<file path="src/rtl/alu_pkg.sv">
// ---------------------------------------------------------------------------
// alu_pkg
// Shared definitions for the handshaked ALU pipeline:
//   - opcode map (OP_ADD .. OP_NOR)
//   - FSM state encoding of the top-level controller
//   - res_width(): result width for a given operand width (2*WIDTH)
// ---------------------------------------------------------------------------
package alu_pkg;

    localparam logic [2:0] OP_ADD  = 3'b000;
    localparam logic [2:0] OP_SUB  = 3'b001;
    localparam logic [2:0] OP_MUL  = 3'b010;
    localparam logic [2:0] OP_DIV  = 3'b011;
    localparam logic [2:0] OP_OR   = 3'b100;
    localparam logic [2:0] OP_AND  = 3'b101;
    localparam logic [2:0] OP_NAND = 3'b110;
    localparam logic [2:0] OP_NOR  = 3'b111;

    typedef enum logic [1:0] {
        ST_IDLE = 2'd0,
        ST_DIV  = 2'd1,
        ST_HOLD = 2'd2
    } alu_state_t;

    function automatic int res_width(input int width);
        return 2 * width;
    endfunction

endpackage

</file>
<file path="src/rtl/alu_hs_pipe_if.sv">
// ---------------------------------------------------------------------------
// alu_hs_pipe_if
// Operand/result bus of alu_hs_pipe.
//   in1, in2, opcode, in_valid  : operand side, driven by the source
//   in_ready                    : driven by the ALU
//   out, flags, out_valid       : result side, driven by the ALU
//   out_ready                   : driven by the consumer
// Handshake: a transfer happens on a rising clock edge where valid and
// ready are both 1. The sender holds its payload stable while valid is 1
// and ready is 0; ready may depend combinationally on the other side.
// modport master = source/consumer side, modport slave = the ALU.
// ---------------------------------------------------------------------------
interface alu_hs_pipe_if #(parameter int WIDTH = 8);
    import alu_pkg::*;

    localparam int RW = res_width(WIDTH);

    logic [WIDTH-1:0] in1;
    logic [WIDTH-1:0] in2;
    logic [2:0]       opcode;
    logic             in_valid;
    logic             in_ready;
    logic [RW-1:0]    out;
    logic             out_valid;
    logic             out_ready;
    logic             flag_zero;
    logic             flag_carry;
    logic             flag_err;

    modport master (
        output in1, in2, opcode, in_valid, out_ready,
        input  in_ready, out, out_valid, flag_zero, flag_carry, flag_err
    );

    modport slave (
        input  in1, in2, opcode, in_valid, out_ready,
        output in_ready, out, out_valid, flag_zero, flag_carry, flag_err
    );

endinterface

</file>
<file path="src/rtl/alu_div_iter.sv">
// ---------------------------------------------------------------------------
// alu_div_iter
// Iterative restoring divider, one quotient bit per clock.
//   clock, reset        : clock, async active-low reset
//   start               : load dividend/divisor and begin WIDTH steps
//   dividend, divisor   : operands (divisor must be non-zero)
//   done                : high during the final step
//   quotient, remainder : outputs of the current step; final when done=1
// The outputs are the next-step values so the caller can register the
// final result on the same edge the last step completes.
// ---------------------------------------------------------------------------
module alu_div_iter #(
    parameter int WIDTH = 8
) (
    input  logic             clock,
    input  logic             reset,
    input  logic             start,
    input  logic [WIDTH-1:0] dividend,
    input  logic [WIDTH-1:0] divisor,
    output logic             done,
    output logic [WIDTH-1:0] quotient,
    output logic [WIDTH-1:0] remainder
);

    localparam int CW = $clog2(WIDTH + 1);

    logic [CW-1:0]    cnt;
    logic [WIDTH-1:0] q_r;
    logic [WIDTH-1:0] r_r;
    logic [WIDTH-1:0] d_r;
    logic [WIDTH:0]   partial;
    logic [WIDTH:0]   trial;
    logic [WIDTH-1:0] q_next;
    logic [WIDTH-1:0] r_next;

    // Shift the next dividend bit into the partial remainder and try to
    // subtract. Since r_r < d_r, a negative trial shows up as bit WIDTH set.
    always_comb begin
        partial = {r_r, q_r[WIDTH-1]};
        trial   = partial - {1'b0, d_r};
        if (!trial[WIDTH]) begin
            r_next = trial[WIDTH-1:0];
            q_next = {q_r[WIDTH-2:0], 1'b1};
        end else begin
            r_next = partial[WIDTH-1:0];
            q_next = {q_r[WIDTH-2:0], 1'b0};
        end
    end

    always_ff @(posedge clock or negedge reset) begin
        if (!reset) begin
            cnt <= '0;
            q_r <= '0;
            r_r <= '0;
            d_r <= '0;
        end else if (start) begin
            cnt <= CW'(WIDTH);
            q_r <= dividend;
            r_r <= '0;
            d_r <= divisor;
        end else if (cnt != '0) begin
            cnt <= cnt - CW'(1);
            q_r <= q_next;
            r_r <= r_next;
        end
    end

    assign done      = (cnt == CW'(1));
    assign quotient  = q_next;
    assign remainder = r_next;

endmodule

</file>
<file path="src/rtl/alu_hs_pipe.sv">
// ---------------------------------------------------------------------------
// alu_hs_pipe
// WIDTH-bit ALU with valid/ready handshakes and a 2*WIDTH-bit registered
// result. Single-cycle ops (and divide by zero) produce a result the cycle
// after acceptance; division runs iteratively for WIDTH+1 cycles.
//   clock     : rising-edge clock
//   reset     : async active-low reset
//   bus       : alu_hs_pipe_if slave (operands, result, flags, handshakes)
//   dbg_state : current controller state (IDLE/DIV/HOLD)
// ---------------------------------------------------------------------------
module alu_hs_pipe
    import alu_pkg::*;
#(
    parameter int WIDTH = 8
) (
    input  logic           clock,
    input  logic           reset,
    alu_hs_pipe_if.slave   bus,
    output alu_state_t     dbg_state
);

    localparam int RW = res_width(WIDTH);

    alu_state_t       state;
    logic             started;
    logic             accept;
    logic             drain;
    logic             div_start;
    logic             div_done;
    logic [WIDTH-1:0] div_q;
    logic [WIDTH-1:0] div_r;
    logic [RW-1:0]    op_a;
    logic [RW-1:0]    op_b;
    logic [RW-1:0]    alu_res;
    logic             alu_carry;
    logic             alu_err;
    logic [RW-1:0]    out_r;
    logic             out_valid_r;
    logic             zero_r;
    logic             carry_r;
    logic             err_r;

    assign op_a = {{WIDTH{1'b0}}, bus.in1};
    assign op_b = {{WIDTH{1'b0}}, bus.in2};

    // 'started' keeps in_ready low until the first edge after reset release.
    assign bus.in_ready = started && (state == ST_IDLE) && (!out_valid_r || bus.out_ready);
    assign accept       = bus.in_valid && bus.in_ready;
    assign drain        = out_valid_r && bus.out_ready;
    assign div_start    = accept && (bus.opcode == OP_DIV) && (bus.in2 != '0);

    // Single-cycle result. The OP_DIV entry is the divide-by-zero response;
    // a non-zero divisor takes the iterative path instead.
    always_comb begin
        alu_res   = '0;
        alu_carry = 1'b0;
        alu_err   = 1'b0;
        case (bus.opcode)
            OP_ADD: begin
                alu_res   = op_a + op_b;
                alu_carry = alu_res[WIDTH];
            end
            OP_SUB: begin
                alu_res   = op_a - op_b;
                alu_carry = (bus.in1 < bus.in2);
            end
            OP_MUL:  alu_res = op_a * op_b;
            OP_DIV: begin
                alu_res = {bus.in1, {WIDTH{1'b1}}};
                alu_err = 1'b1;
            end
            OP_OR:   alu_res = {{WIDTH{1'b0}}, bus.in1 | bus.in2};
            OP_AND:  alu_res = {{WIDTH{1'b0}}, bus.in1 & bus.in2};
            OP_NAND: alu_res = {{WIDTH{1'b0}}, ~(bus.in1 & bus.in2)};
            OP_NOR:  alu_res = {{WIDTH{1'b0}}, ~(bus.in1 | bus.in2)};
            default: alu_res = '0;
        endcase
    end

    alu_div_iter #(.WIDTH(WIDTH)) u_div (
        .clock     (clock),
        .reset     (reset),
        .start     (div_start),
        .dividend  (bus.in1),
        .divisor   (bus.in2),
        .done      (div_done),
        .quotient  (div_q),
        .remainder (div_r)
    );

    always_ff @(posedge clock or negedge reset) begin
        if (!reset) begin
            state       <= ST_IDLE;
            started     <= 1'b0;
            out_r       <= '0;
            out_valid_r <= 1'b0;
            zero_r      <= 1'b0;
            carry_r     <= 1'b0;
            err_r       <= 1'b0;
        end else begin
            started <= 1'b1;
            // A load below overrides this, giving drain+accept on one edge.
            if (drain) out_valid_r <= 1'b0;
            case (state)
                ST_IDLE: begin
                    if (accept) begin
                        if (div_start) begin
                            state <= ST_DIV;
                        end else begin
                            out_r       <= alu_res;
                            zero_r      <= (alu_res == '0);
                            carry_r     <= alu_carry;
                            err_r       <= alu_err;
                            out_valid_r <= 1'b1;
                        end
                    end
                end
                ST_DIV: begin
                    if (div_done) begin
                        out_r       <= {div_r, div_q};
                        zero_r      <= ({div_r, div_q} == '0);
                        carry_r     <= 1'b0;
                        err_r       <= 1'b0;
                        out_valid_r <= 1'b1;
                        state       <= ST_HOLD;
                    end
                end
                ST_HOLD: begin
                    if (drain) state <= ST_IDLE;
                end
                default: state <= ST_IDLE;
            endcase
        end
    end

    assign bus.out        = out_r;
    assign bus.out_valid  = out_valid_r;
    assign bus.flag_zero  = zero_r;
    assign bus.flag_carry = carry_r;
    assign bus.flag_err   = err_r;
    assign dbg_state      = state;

endmodule

</file>
<file path="src/flat_wrapper.sv">
// flat-port wrapper written by rule: the top's interface ports become plain ports
module alu_hs_pipe_flat import alu_pkg::*;
#(
    parameter int WIDTH = 8
)
  (clock, reset, dbg_state, bus_in1, bus_in2, bus_opcode, bus_in_valid, bus_out_ready, bus_in_ready, bus_out, bus_out_valid, bus_flag_zero, bus_flag_carry, bus_flag_err);
  alu_hs_pipe_if #(.WIDTH(WIDTH)) bus_i ();
  input  logic clock;
  input  logic reset;
  output alu_state_t dbg_state;
  input wire logic [$bits(bus_i.in1)-1:0] bus_in1;
  input wire logic [$bits(bus_i.in2)-1:0] bus_in2;
  input wire logic [$bits(bus_i.opcode)-1:0] bus_opcode;
  input wire logic [$bits(bus_i.in_valid)-1:0] bus_in_valid;
  input wire logic [$bits(bus_i.out_ready)-1:0] bus_out_ready;
  output wire logic [$bits(bus_i.in_ready)-1:0] bus_in_ready;
  output wire logic [$bits(bus_i.out)-1:0] bus_out;
  output wire logic [$bits(bus_i.out_valid)-1:0] bus_out_valid;
  output wire logic [$bits(bus_i.flag_zero)-1:0] bus_flag_zero;
  output wire logic [$bits(bus_i.flag_carry)-1:0] bus_flag_carry;
  output wire logic [$bits(bus_i.flag_err)-1:0] bus_flag_err;
  assign bus_i.in1 = bus_in1;
  assign bus_i.in2 = bus_in2;
  assign bus_i.opcode = bus_opcode;
  assign bus_i.in_valid = bus_in_valid;
  assign bus_i.out_ready = bus_out_ready;
  assign bus_in_ready = bus_i.in_ready;
  assign bus_out = bus_i.out;
  assign bus_out_valid = bus_i.out_valid;
  assign bus_flag_zero = bus_i.flag_zero;
  assign bus_flag_carry = bus_i.flag_carry;
  assign bus_flag_err = bus_i.flag_err;
  alu_hs_pipe #(.WIDTH(WIDTH)) u_core (.clock(clock), .reset(reset), .bus(bus_i), .dbg_state(dbg_state));
endmodule
</file>
<file path="config.mk">
export PLATFORM = asap7
export DESIGN_NAME = alu_hs_pipe_flat
export DESIGN_NICKNAME = d
export VERILOG_FILES = /design/src/rtl/alu_pkg.sv /design/src/rtl/alu_hs_pipe_if.sv /design/src/rtl/alu_div_iter.sv /design/src/rtl/alu_hs_pipe.sv /design/src/flat_wrapper.sv
export SDC_FILE = /design/constraint.sdc
export NUM_CORES = 1
export LEC_CHECK = 0
export ABC_CLOCK_PERIOD_IN_PS = 1665
export BUFFER_PORTS_ARGS = -buffer_cell BUFx2_ASAP7_75t_R
export CAP_MARGIN = 10
export CORE_MARGIN = 1.2
export CORE_UTILIZATION = 28
export CORNER = TC
export CTS_CLUSTER_SIZE = 10
export DETAILED_ROUTE_END_ITERATION = 16
export HOLD_SLACK_MARGIN = 12.0
export PLACE_DENSITY = 0.52
export SKIP_CTS_REPAIR_TIMING = 1
export SLEW_MARGIN = 15
export SYNTH_ARGS = -nofsm -noshare
export SYNTH_HDL_FRONTEND = slang
export SYNTH_SLANG_ARGS = --single-unit
</file>
<file path="constraint.sdc">
# times in ps, capacitances in fF
create_clock -name clock -period 1665 [get_ports clock]
set_input_delay 249.75 -clock clock [delete_from_list [all_inputs] [get_ports clock]]
set_output_delay 249.75 -clock clock [all_outputs]
set_load 0.5 [all_outputs]
</file>
==> results of run 1 <==
[synth_stat cells (2+ instances only)]
master	number
OR2x2	20
FAx1	46
AOI221x1	5
MAJx2	25
OAI22x1	8
AO21x1	39
NOR2x1	22
INVx2	2
OAI21x1	15
OR3x1	16
OA211x2	35
BUFx2	38
INVx1	103
AND3x1	19
NAND3x1	2
AOI211x1	5
AND5x1	8
XOR2x2	15
AO22x1	3
NAND2x1	58
OA22x2	4
AO221x1	8
AOI21x1	18
OA21x2	21
OR4x1	11
DFFASRHQNx1	51
XNOR2x2	45
BUFx3	2
AND2x2	73
AND4x1	8
[cell usage in the layout, fill, tap and decap left out, types with 18 or more instances in the layout]
cell type / count
AND2x2: 73
NOR2x1: 22
AND3x1: 19
FAx1: 46
INVx1: 103
NAND2x1: 58
AOI21x1: 18
DFFASRHQNx1: 51
AO21x1: 39
OA211x2: 35
OR2x2: 20
OA21x2: 21
MAJx2: 25
XNOR2x2: 45
TIEHIx1: 52
BUFx2: 45
[flip-flops by register name (all words and copies together), names as in the netlist]
signal and cells:
u_core.bus.flag_carry 1, u_core.bus.flag_err 1, u_core.bus.flag_zero 1, u_core.bus.out 16
u_core.bus.out_valid 1, u_core.dbg_state 2, u_core.started 1, u_core.u_div.cnt 4
u_core.u_div.d_r 8, u_core.u_div.q_r 8, u_core.u_div.r_r 8
[worst max-delay path by stage]
stage | to | cells after the start | slack (ps)
2_1_floorplan | u_core.bus.flag_zero | 19 | 763
5_1_grt | u_core.bus.flag_zero | 17 | 753
3_5_place_dp | u_core.bus.flag_zero | 17 | 717
6_report | u_core.bus.flag_zero | 17 | 780
3_3_place_gp | u_core.bus.flag_zero | 17 | 720
4_1_cts | u_core.bus.flag_zero | 17 | 780
[cell families (layout without fill, tap and decap cells)]
logic type,Yosys count,count (layout)
compound gates,164,164
xor+xnor,60,60
fa+ha+maj,71,71
buf+inv,146,158
flops,51,51
other cells,1,52
simple gates,238,238
[cell type report]
cell class,instances,area share [%]
multi-input cells,533,64.9
well taps,130,3.89
repair buffers,45,3.37
clock buffers,6,0.704
tie cells,52,2.34
inverters,105,4.75
clock inverters,2,0.195
flip-flops and latches,51,19.9
[metrics by stage]
stage	hold slack [ps]	setup slack (ps)	util [%]	total power [mW]	instances
finish	56.3	780	31.0	0.311	924
global placement	57.4	720	30.8	0.292	916
floorplan	54.8	763	-	0.265	782
CTS	56.6	780	31.0	0.313	924
global route	59.7	753	31.0	0.325	924
detailed placement	58.2	717	30.8	0.293	916
[power groups by stage]
stage | sequential (mW) | clock [mW] | combinational, mW
floorplan | 0.0694 | 0 | 0.195
global placement | 0.0736 | 0 | 0.219
detailed placement | 0.0735 | 0 | 0.219
CTS | 0.0724 | 0.0209 | 0.220
global route | 0.0737 | 0.0219 | 0.230
finish | 0.0723 | 0.0207 | 0.218
[routing by layer]
metal | vias to the layer above | GRT usage (%) | wire length [um]
M7 | - | 0 | 0
M6 | 0 | 0 | 0
M5 | 0 | 0.745 | 29
M2 | 3868 | 16.9 | 955
M3 | 334 | 11.7 | 977
M4 | 20 | 0.969 | 164
M1 | 2406 | - | -
==> results.ini, run 1 <==
[sta]
slew_viol_final = 0
setup_viol = 0
relSlewSlack_pct = 25.2
hold_violations = 0
clock_skew_ps = 4.82
tns_ps = 0
fmax_mhz = 1130
fin_crit_ps = 885
finalCritPeriodShare_pct = 53.2
rsz0062_at_grt = false
max_slew.worst_pin.slew_ps = 239

[logic_synthesis]
synthFlopType = DFFASRHQNx1
synth_top_area_share_pct = 21.4
async_reset_ff_share_pct = 100
yosysSeqAreaShare_pct = 21.4
ys_top_cells_by_area = DFFASRHQNx1, FAx1, XNOR2x2
synth_fa_ha_area_share_pct = 14.0
synthCells = 731
synth_comb_area_leader = simple AND/OR/NAND/NOR gates
synth_compound_area_share_pct = 21.3
synth-simple-area-share_pct = 24.0
synth_largest_area_cell = DFFASRHQNx1
syn-cell-area_um2 = 90.3
synth_cell_types = 36
synth_xor_area_share_pct = 10.7
ys_warn_count = 1
avgSynthCellArea_um2 = 0.123
synth-seq-cells = 51

[critical_path]
reg2reg_depth = 18
startpoint_type = input pin
worstSetupPathType = input pin to register
crit_slowest_cell = FAx1
crit_chain = BUFx2, NAND2x1, FAx1, FAx1, INVx1, FAx1, INVx1, FAx1, XNOR2x2, AO221x1, OA21x2, OA22x2, OR3x1, NAND3x1, AND3x1, AND5x1, AO31x2
path_buf_inv = 3
worst-endpoint-required_ps = 1708
rrSetupSlack_ps = 1061
worstPathMaxFanout = 21
path_delay_family = adder cells
end_kind = register
r2r_end = u_core.bus.out[14]
cp_common_cell = FAx1
worstSetupStartpoint = bus_in1[6]
critPathArrivalTime_ps = 928
max_stage_delay_ps = 104
rr_startpoint = u_core.u_div.q_r[7]

[detailed_routing]
firstDrtPassIters = 3
drc = 0
drt_iter0_markers = 139
drtAntennaViolNets = 0
wl_per_cell_um = 2.30
totalWireLength_um = 2130
vias = 6628
avgViaCountPerCell = 7.17

[floorplanning]
dieArea_um2 = 414
core_um2 = 314
num_rows = 65
dieWidth_um = 20.4
initial_core_util_pct = 28.8
die_y_um = 20.4
boundaryPins = 46

[cts]
cts_buffers = 5
cts_sinks = 51
cts-root-buf = BUFx4
cts.clk_slew.worst_paths_ps = 32
cts_tree = built
htree_num_levels = 2
clk_latency_ps = 60
clockBufferDepth = 2

[hold_path]
hp-class = register to register
hold_path_depth = 1
hold_path_end = u_core.bus.out[8]
hp-start = u_core.bus.out[8]

[cells_and_area]
multi_input_area_um2 = 63.2
area_growth_pct = 7.88
layout.nets = 862
nFillCells = 1563
diodes = 0
design_area_um2 = 97.4
drive_gt1_share_pct = 37.3
seq_area_um2 = 19.3

[placement]
placed_area_um2 = 96.5
hpwlAfterDp_um = 1610
io_buffers = 45
gp_congestion = 0.544

[power]
peakVddDrop_mv = 0.853
combPwrFrac_pct = 70.1
p_seq_share_pct = 23.2
p_int_mw = 0.174
clkPwrFrac_pct = 6.6
swShare_pct = 44.2
p_sw_mw = 0.138
power_density_nw_per_um2 = 3200
p_leak_nw = 65.2

[status]
status = finished, final reports clean

[flow_run]
maxCapViolCount = 0

[global_route]
grt_util_all_layers_pct = 6.23
grt_pass1_vias = 5912
grt_max_degree = 52
grt_pass1_wl_um = 3320
grt.overflow.total = 0

No activity file was read; power rests on OpenSTA's default activity.
==> inputs of run 2 (changes only) <==
ABC_AREA = 1   (was unset)
ABC_CLOCK_PERIOD_IN_PS = 914   (was 1665)
clock period = 914 ps   (was 1665 ps; I/O delays follow)
==> run 2 against run 1 <==
Compared with the run above:
- first-iteration DRC count decreased by 35%
- global-route usage decreased by 0.10 points
- hold slack got worse by 1.1 ps
- clock skew increased by 0.50 ps
- register-to-register slack got worse by 730 ps
- flip-flop and latch count unchanged
- worst setup slack got worse by 580 ps
- critical endpoint unchanged
- cell area increased by 8.3%
- non-clock buffer count increased by 3
- clock power increased by 86%
- largest cell class unchanged
- combinational power increased by 110%
- critical path depth increased by 1
==> results.ini, run 2 <==
[critical_path]
worstSetupPathType = input pin to register
rr_startpoint = u_core.u_div.q_r[7]
path_delay_family = adder cells
worst-endpoint-required_ps = 957  ; -751 ps
startpoint_type = input pin
end_kind = register
rrSetupSlack_ps = 328  ; -734 ps
crit_slowest_cell = FAx1
path_buf_inv = 4  ; +1
max_stage_delay_ps = 92  ; -12 ps
reg2reg_depth = 21  ; +3
worstPathMaxFanout = 14  ; -33%
critPathArrivalTime_ps = 757  ; -171 ps
crit_chain = BUFx2, AND2x2, FAx1, INVx1, FAx1, INVx1, FAx1, XOR2x2, NAND2x1, AND2x2, INVx1, NOR2x1, AOI21x1, XNOR2x2, AO21x1, NOR2x1, NAND3x1, AOI21x1
r2r_end = u_core.bus.flag_zero

[cells_and_area]
nFillCells = 1704  ; +9.0%
seq_area_um2 = 19.3  ; unchanged
layout.nets = 994  ; +15%
diodes = 0  ; unchanged
area_growth_pct = 7.25
drive_gt1_share_pct = 24.3  ; -13 points
fin_cells = 1062  ; +15%
largest_register_ffs = 16  ; unchanged
mostFrequentLayoutCells = INVx1, NOR2x1, NAND2x1, AND2x2, AO21x1
multi_input_area_um2 = 68.0  ; +7.7%
mostFrequentLayoutCell = INVx1

[placement]
dp_cells = 1054  ; +15%
io_buffers = 45  ; unchanged
gp_congestion = 0.553  ; +1.7%
hpwlAfterDp_um = 1800  ; +12%

[cts]
cts_sinks = 51  ; unchanged
htree_num_levels = 2  ; unchanged
cts_tree = built
cts.clk_slew.worst_paths_ps = 29  ; -3 ps
clockBufferDepth = 2  ; unchanged
cts_buffers = 5  ; unchanged
clk_latency_ps = 62  ; +2 ps
cts-root-buf = BUFx4

[sta]
rsz0062_at_grt = false
slew_viol_final = 0  ; unchanged
finalCritPeriodShare_pct = 78.1
relSlewSlack_pct = 40.2  ; +15 points
tns_ps = 0  ; unchanged
hold_violations = 0  ; unchanged
max_slew.worst_pin.slew_ps = 191  ; -48.2 ps
fmax_mhz = 1400
fin_crit_ps = 714
setup_viol = 0  ; unchanged
clock_skew_ps = 5.33  ; +0.505 ps

[logic_synthesis]
synth_xor_area_share_pct = 6.23  ; -4.4 points
yosysSeqAreaShare_pct = 19.7  ; -1.8 points
synth_compound_area_share_pct = 24.5  ; +3.2 points
synth-simple-area-share_pct = 28.5  ; +4.5 points
synth_comb_area_leader = simple AND/OR/NAND/NOR gates
async_reset_ff_share_pct = 100  ; unchanged
synth_fa_ha_area_share_pct = 9.95  ; -4.1 points
syn-cell-area_um2 = 98.3  ; +9.0%
ys_warn_count = 1  ; unchanged
ys_top_cells_by_area = DFFASRHQNx1, FAx1, NOR2x1
synthCells = 855  ; +17%
ys_top_cells_by_count = INVx1, NOR2x1, NAND2x1
synth_most_common_cell = INVx1
synth_largest_area_cell = DFFASRHQNx1
synth-seq-cells = 51  ; unchanged
synth_cell_types = 43  ; +19%
synth_top_area_share_pct = 19.7  ; -1.8 points
avgSynthCellArea_um2 = 0.115  ; -6.9%
synthFlopType = DFFASRHQNx1

[global_route]
grt_pass1_vias = 6604  ; +12%
grt.overflow.total = 0  ; unchanged
grt_max_degree = 52  ; unchanged
grt_util_all_layers_pct = 6.13  ; -0.10 points
grt_pass1_wl_um = 3550  ; +7.1%

[hold_path]
hold_path_end = u_core.bus.out[5]
hp-start = u_core.bus.out[5]
hp-class = register to register
hold_path_depth = 1  ; unchanged

[detailed_routing]
vias = 6936  ; +4.6%
wl_per_cell_um = 2.11  ; -8.1%
firstDrtPassIters = 3  ; unchanged
totalWireLength_um = 2250  ; +5.6%
drt_iter0_markers = 91  ; -35%
avgViaCountPerCell = 6.53  ; -9.0%
drc = 0  ; unchanged
drtAntennaViolNets = 0  ; unchanged

[floorplanning]
die_y_um = 21.1  ; +3.9%
initial_core_util_pct = 28.7  ; -0.11 points
dieWidth_um = 21.1  ; +3.9%
dieArea_um2 = 447  ; +7.9%
boundaryPins = 46  ; unchanged
num_rows = 68  ; +4.6%
core_um2 = 343  ; +9.4%

[power]
power.total_mw = 0.622  ; +100%
p_leak_nw = 69.1  ; +6.0%
power_density_nw_per_um2 = 5900  ; +84%
peakVddDrop_mv = 2.21  ; +160%

[status]
status = finished, final reports clean

[flow_run]
maxCapViolCount = 0  ; unchanged

[run 2: metrics by stage]
step	setup slack [ps]	utilization (%)	area [um2]	hold WS, ps
global route	173	30.7	105	57.2
finish	200	30.7	105	55.2
detailed placement	128	30.5	105	56.4
global placement	138	30.5	105	56.7
floorplan	190	-	101	54.0
CTS	197	30.7	105	55.9
[run 2: logic make-up after synthesis]
logic type,Yosys count
fa+ha+maj,49
buf+inv,201
compound gates,219
other cells,1
simple gates,296
xor+xnor,38
flops,51
[run 2: per-layer routing]
metal,GRT usage [%],up-vias,routed length (um)
M1,-,2670,-
M2,14.3,4023,941
M3,13.2,213,1170
M4,0.992,30,101
M5,0.951,0,34
M6,0,0,0
M7,0,-,0
[run 2: how the worst max path moves through the flow]
stage,startpoint,end,depth (start not counted)
after global placement,bus_in1[2],u_core.bus.flag_zero,20
after global routing,bus_in1[2],u_core.bus.flag_zero,20
final,bus_in2[5],u_core.bus.flag_zero,18
after floorplan,bus_in1[5],u_core.bus.flag_zero,18
after detailed placement,bus_in2[6],u_core.bus.flag_zero,18
after CTS,bus_in2[6],u_core.bus.flag_zero,18
[run 2: cell type report]
cell class	instances	area share, %
inverters	165	7.02
clock inverters	2	0.166
well taps	136	3.76
flip-flops and latches	51	18.3
tie cells	52	2.16
multi-input cells	602	64.5
repair buffers	48	3.36
clock buffers	6	0.677
[run 2: power breakdown]
group / internal (mW) / total (mW) / switching (mW)
logic: 0.198 / 0.450 / 0.252
registers: 0.109 / 0.134 / 0.0249
clock network: 0.0156 / 0.0385 / 0.0228
total: 0.322 / 0.622 / 0.300
[run 2: worst reg2reg max path, stage delays in order (launching register included)]
cell and delay [ps]:
DFFASRHQNx1 68, INVx1 19, NOR2x1 17, FAx1 25, INVx1 20, FAx1 25
INVx1 20, FAx1 25, INVx1 20, FAx1 24, INVx1 20, FAx1 39
OA21x2 32, OAI21x1 12, OR2x2 29, NAND2x2 43, NOR2x1 25, AOI21x1 24
AND2x2 25, AND4x1 30, AOI21x1 14, AOI21x1 14
==> inputs of run 3 (changes only) <==
ABC_CLOCK_PERIOD_IN_PS = 730   (was 914)
clock period = 730 ps   (was 914 ps; I/O delays follow)
==> run 3 against run 2 <==
Compared with the run above:
- non-clock buffer count rose by 22
- critical path type unchanged
- core utilization rose by 0.61 points
- sequential power up 25%
- hold slack got worse by 0.16 ps
- largest power group unchanged
- clock-buffer cell count increased by 2
- final cell count grew 2.1%
- highest routed layer unchanged
- power up 26%
- sequential share of layout area fell by 0.36 points
- worst setup slack lost 130 ps
- critical path depth rose by 2
- combinational power up 26%
==> results.ini, run 3 (synthesis gave the netlist of run 2 again) <==
[sta]
max_slew.worst_pin.slew_ps = 251  ; +60.1 ps
hold_violations = 0  ; unchanged
hold_ws_ps = 55.1  ; -0.165 ps
tns_ps = 0  ; unchanged
fin_crit_ps = 656
relSlewSlack_pct = 21.4  ; -19 points
worst_slack_ps = 74.2  ; -126 ps
slew_viol_final = 0  ; unchanged
fmax_mhz = 1520
rsz0062_at_grt = false
clock_skew_ps = 4.15  ; -1.17 ps
setup_viol = 0  ; unchanged
finalCritPeriodShare_pct = 89.8

[floorplanning]
dieWidth_um = 21.1  ; unchanged
boundaryPins = 46  ; unchanged
initial_core_util_pct = 28.7  ; unchanged
die_y_um = 21.1  ; unchanged
core_um2 = 343  ; unchanged
num_rows = 68  ; unchanged
dieArea_um2 = 447  ; unchanged

[global_route]
grt.overflow.total = 0  ; unchanged
grt_max_degree = 52  ; unchanged
grt_util_all_layers_pct = 6.17  ; +0.040 points
grt_pass1_wl_um = 3570  ; +0.51%
grt_pass1_vias = 6616  ; +0.18%

[cts]
cts_buffers = 5  ; unchanged
htree_num_levels = 2  ; unchanged
cts_sinks = 51  ; unchanged
clockBufferDepth = 2  ; unchanged
clk_latency_ps = 59  ; -2 ps
cts_tree = built
cts.clk_slew.worst_paths_ps = 28  ; about the same
cts-root-buf = BUFx4

[detailed_routing]
drc = 0  ; unchanged
top_layer = M5
m2_length_um = 961  ; +2.1%
totalWireLength_um = 2270  ; +1.0%
wl_m4_um = 126  ; +25%
drtAntennaViolNets = 0  ; unchanged
wl_per_cell_um = 2.09  ; -1.0%
wl_m3_um = 1150  ; -1.7%
drt_iter0_markers = 88  ; -3.3%
avgViaCountPerCell = 6.50  ; -0.52%
firstDrtPassIters = 3  ; unchanged
vias = 7043  ; +1.5%

[power]
combPwrFrac_pct = 72.3  ; about the same
p_int_mw = 0.411  ; +28%
clkPwrFrac_pct = 6.3  ; about the same
peakVddDrop_mv = 1.79  ; -19%
swShare_pct = 47.6  ; -0.62 points
p_sw_mw = 0.373  ; +24%
p_leak_nw = 71.7  ; +3.9%
power_density_nw_per_um2 = 7290  ; +24%
p_seq_share_pct = 21.4  ; about the same

[placement]
io_buffers = 45  ; unchanged
post-place-ws_ps = -1.76  ; -130 ps
dp_cells = 1076  ; +2.1%
gp_congestion = 0.555  ; +0.42%
hpwlAfterDp_um = 1900  ; +5.6%

[status]
status = finished, final reports clean

[cells_and_area]
mostFrequentLayoutCells = INVx1, NOR2x1, NAND2x1, AND2x2, AO21x1
largest_register_ffs = 16  ; unchanged
fin_cells = 1084  ; +2.1%
mostFrequentLayoutCell = INVx1
drive_gt1_share_pct = 26.1  ; +1.8 points
layout.nets = 1016  ; +2.2%
diodes = 0  ; unchanged
area_growth_pct = 9.37

[critical_path]
worstSetupPathType = input pin to register
startpoint_type = input pin
end_kind = register
worstPathMaxFanout = 8  ; -6
critPathArrivalTime_ps = 697  ; -60 ps
worst-endpoint-required_ps = 771  ; -186 ps

[hold_path]
hp-class = register to register

[flow_run]
maxCapViolCount = 0  ; unchanged

[run 3: area by class of cell]
class                   count  area [um2]
multi-input cells         602        68.0
tie cells                  52        2.27
clock buffers               8       0.933
fillers                  1694         235
repair buffers             70        5.58
well taps                 136        3.97
inverters                 165        7.41
flip-flops and latches     51        19.3
[run 3: per-stage QoR]
stage / util [%] / area [um2] / power (mW)
5_1_grt: 31.3 / 108 / 0.822
3_3_place_gp: 31.1 / 107 / 0.739
2_1_floorplan: - / 101 / 0.684
4_1_cts: 31.3 / 108 / 0.789
6_report: 31.3 / 108 / 0.784
3_5_place_dp: 31.1 / 107 / 0.741
[run 3: power groups by stage]
stage / clock [mW] / sequential, mW / combinational (mW)
finish: 0.0490 / 0.168 / 0.567
global route: 0.0522 / 0.171 / 0.599
CTS: 0.0502 / 0.168 / 0.571
detailed placement: 0 / 0.171 / 0.570
global placement: 0 / 0.171 / 0.568
floorplan: 0 / 0.167 / 0.517
[run 3: worst paths after layout]
path / from / slack (ps) / cells past startpoint / endpoint
worst min-delay path: u_core.bus.out[2] / 55 / 1 / u_core.bus.out[2]
max in group asynchronous: reset / 583 / 1 / u_core.u_div.q_r[1]
worst max-delay path: bus_in2[3] / 74 / 20 / u_core.bus.flag_zero
worst min register to register: u_core.bus.out[2] / 55 / 1 / u_core.bus.out[2]
worst max register to register: u_core.u_div.q_r[7] / 138 / 20 / u_core.bus.flag_zero
min in group asynchronous: reset / 90 / 1 / u_core.u_div.r_r[5]
[run 3: routing by layer]
metal | vias to the layer above | GRT usage (%)
M5 | 0 | 0.951
M2 | 4043 | 15.0
M4 | 36 | 0.873
M1 | 2714 | -
M6 | 0 | 0
M7 | - | 0
M3 | 250 | 12.9
[run 3: worst max-delay path, stage by stage]
cell	delay, ps
BUFx2	32
AND2x2	33
FAx1	43
INVx1	18
FAx1	43
INVx1	21
FAx1	60
INVx1	18
FAx1	83
XNOR2x2	44
INVx1	18
AND2x2	24
INVx1	10
OAI21x1	13
AOI21x1	20
XNOR2x2	37
AO21x1	26
NOR2x1	15
NAND3x1	12
AOI21x1	12
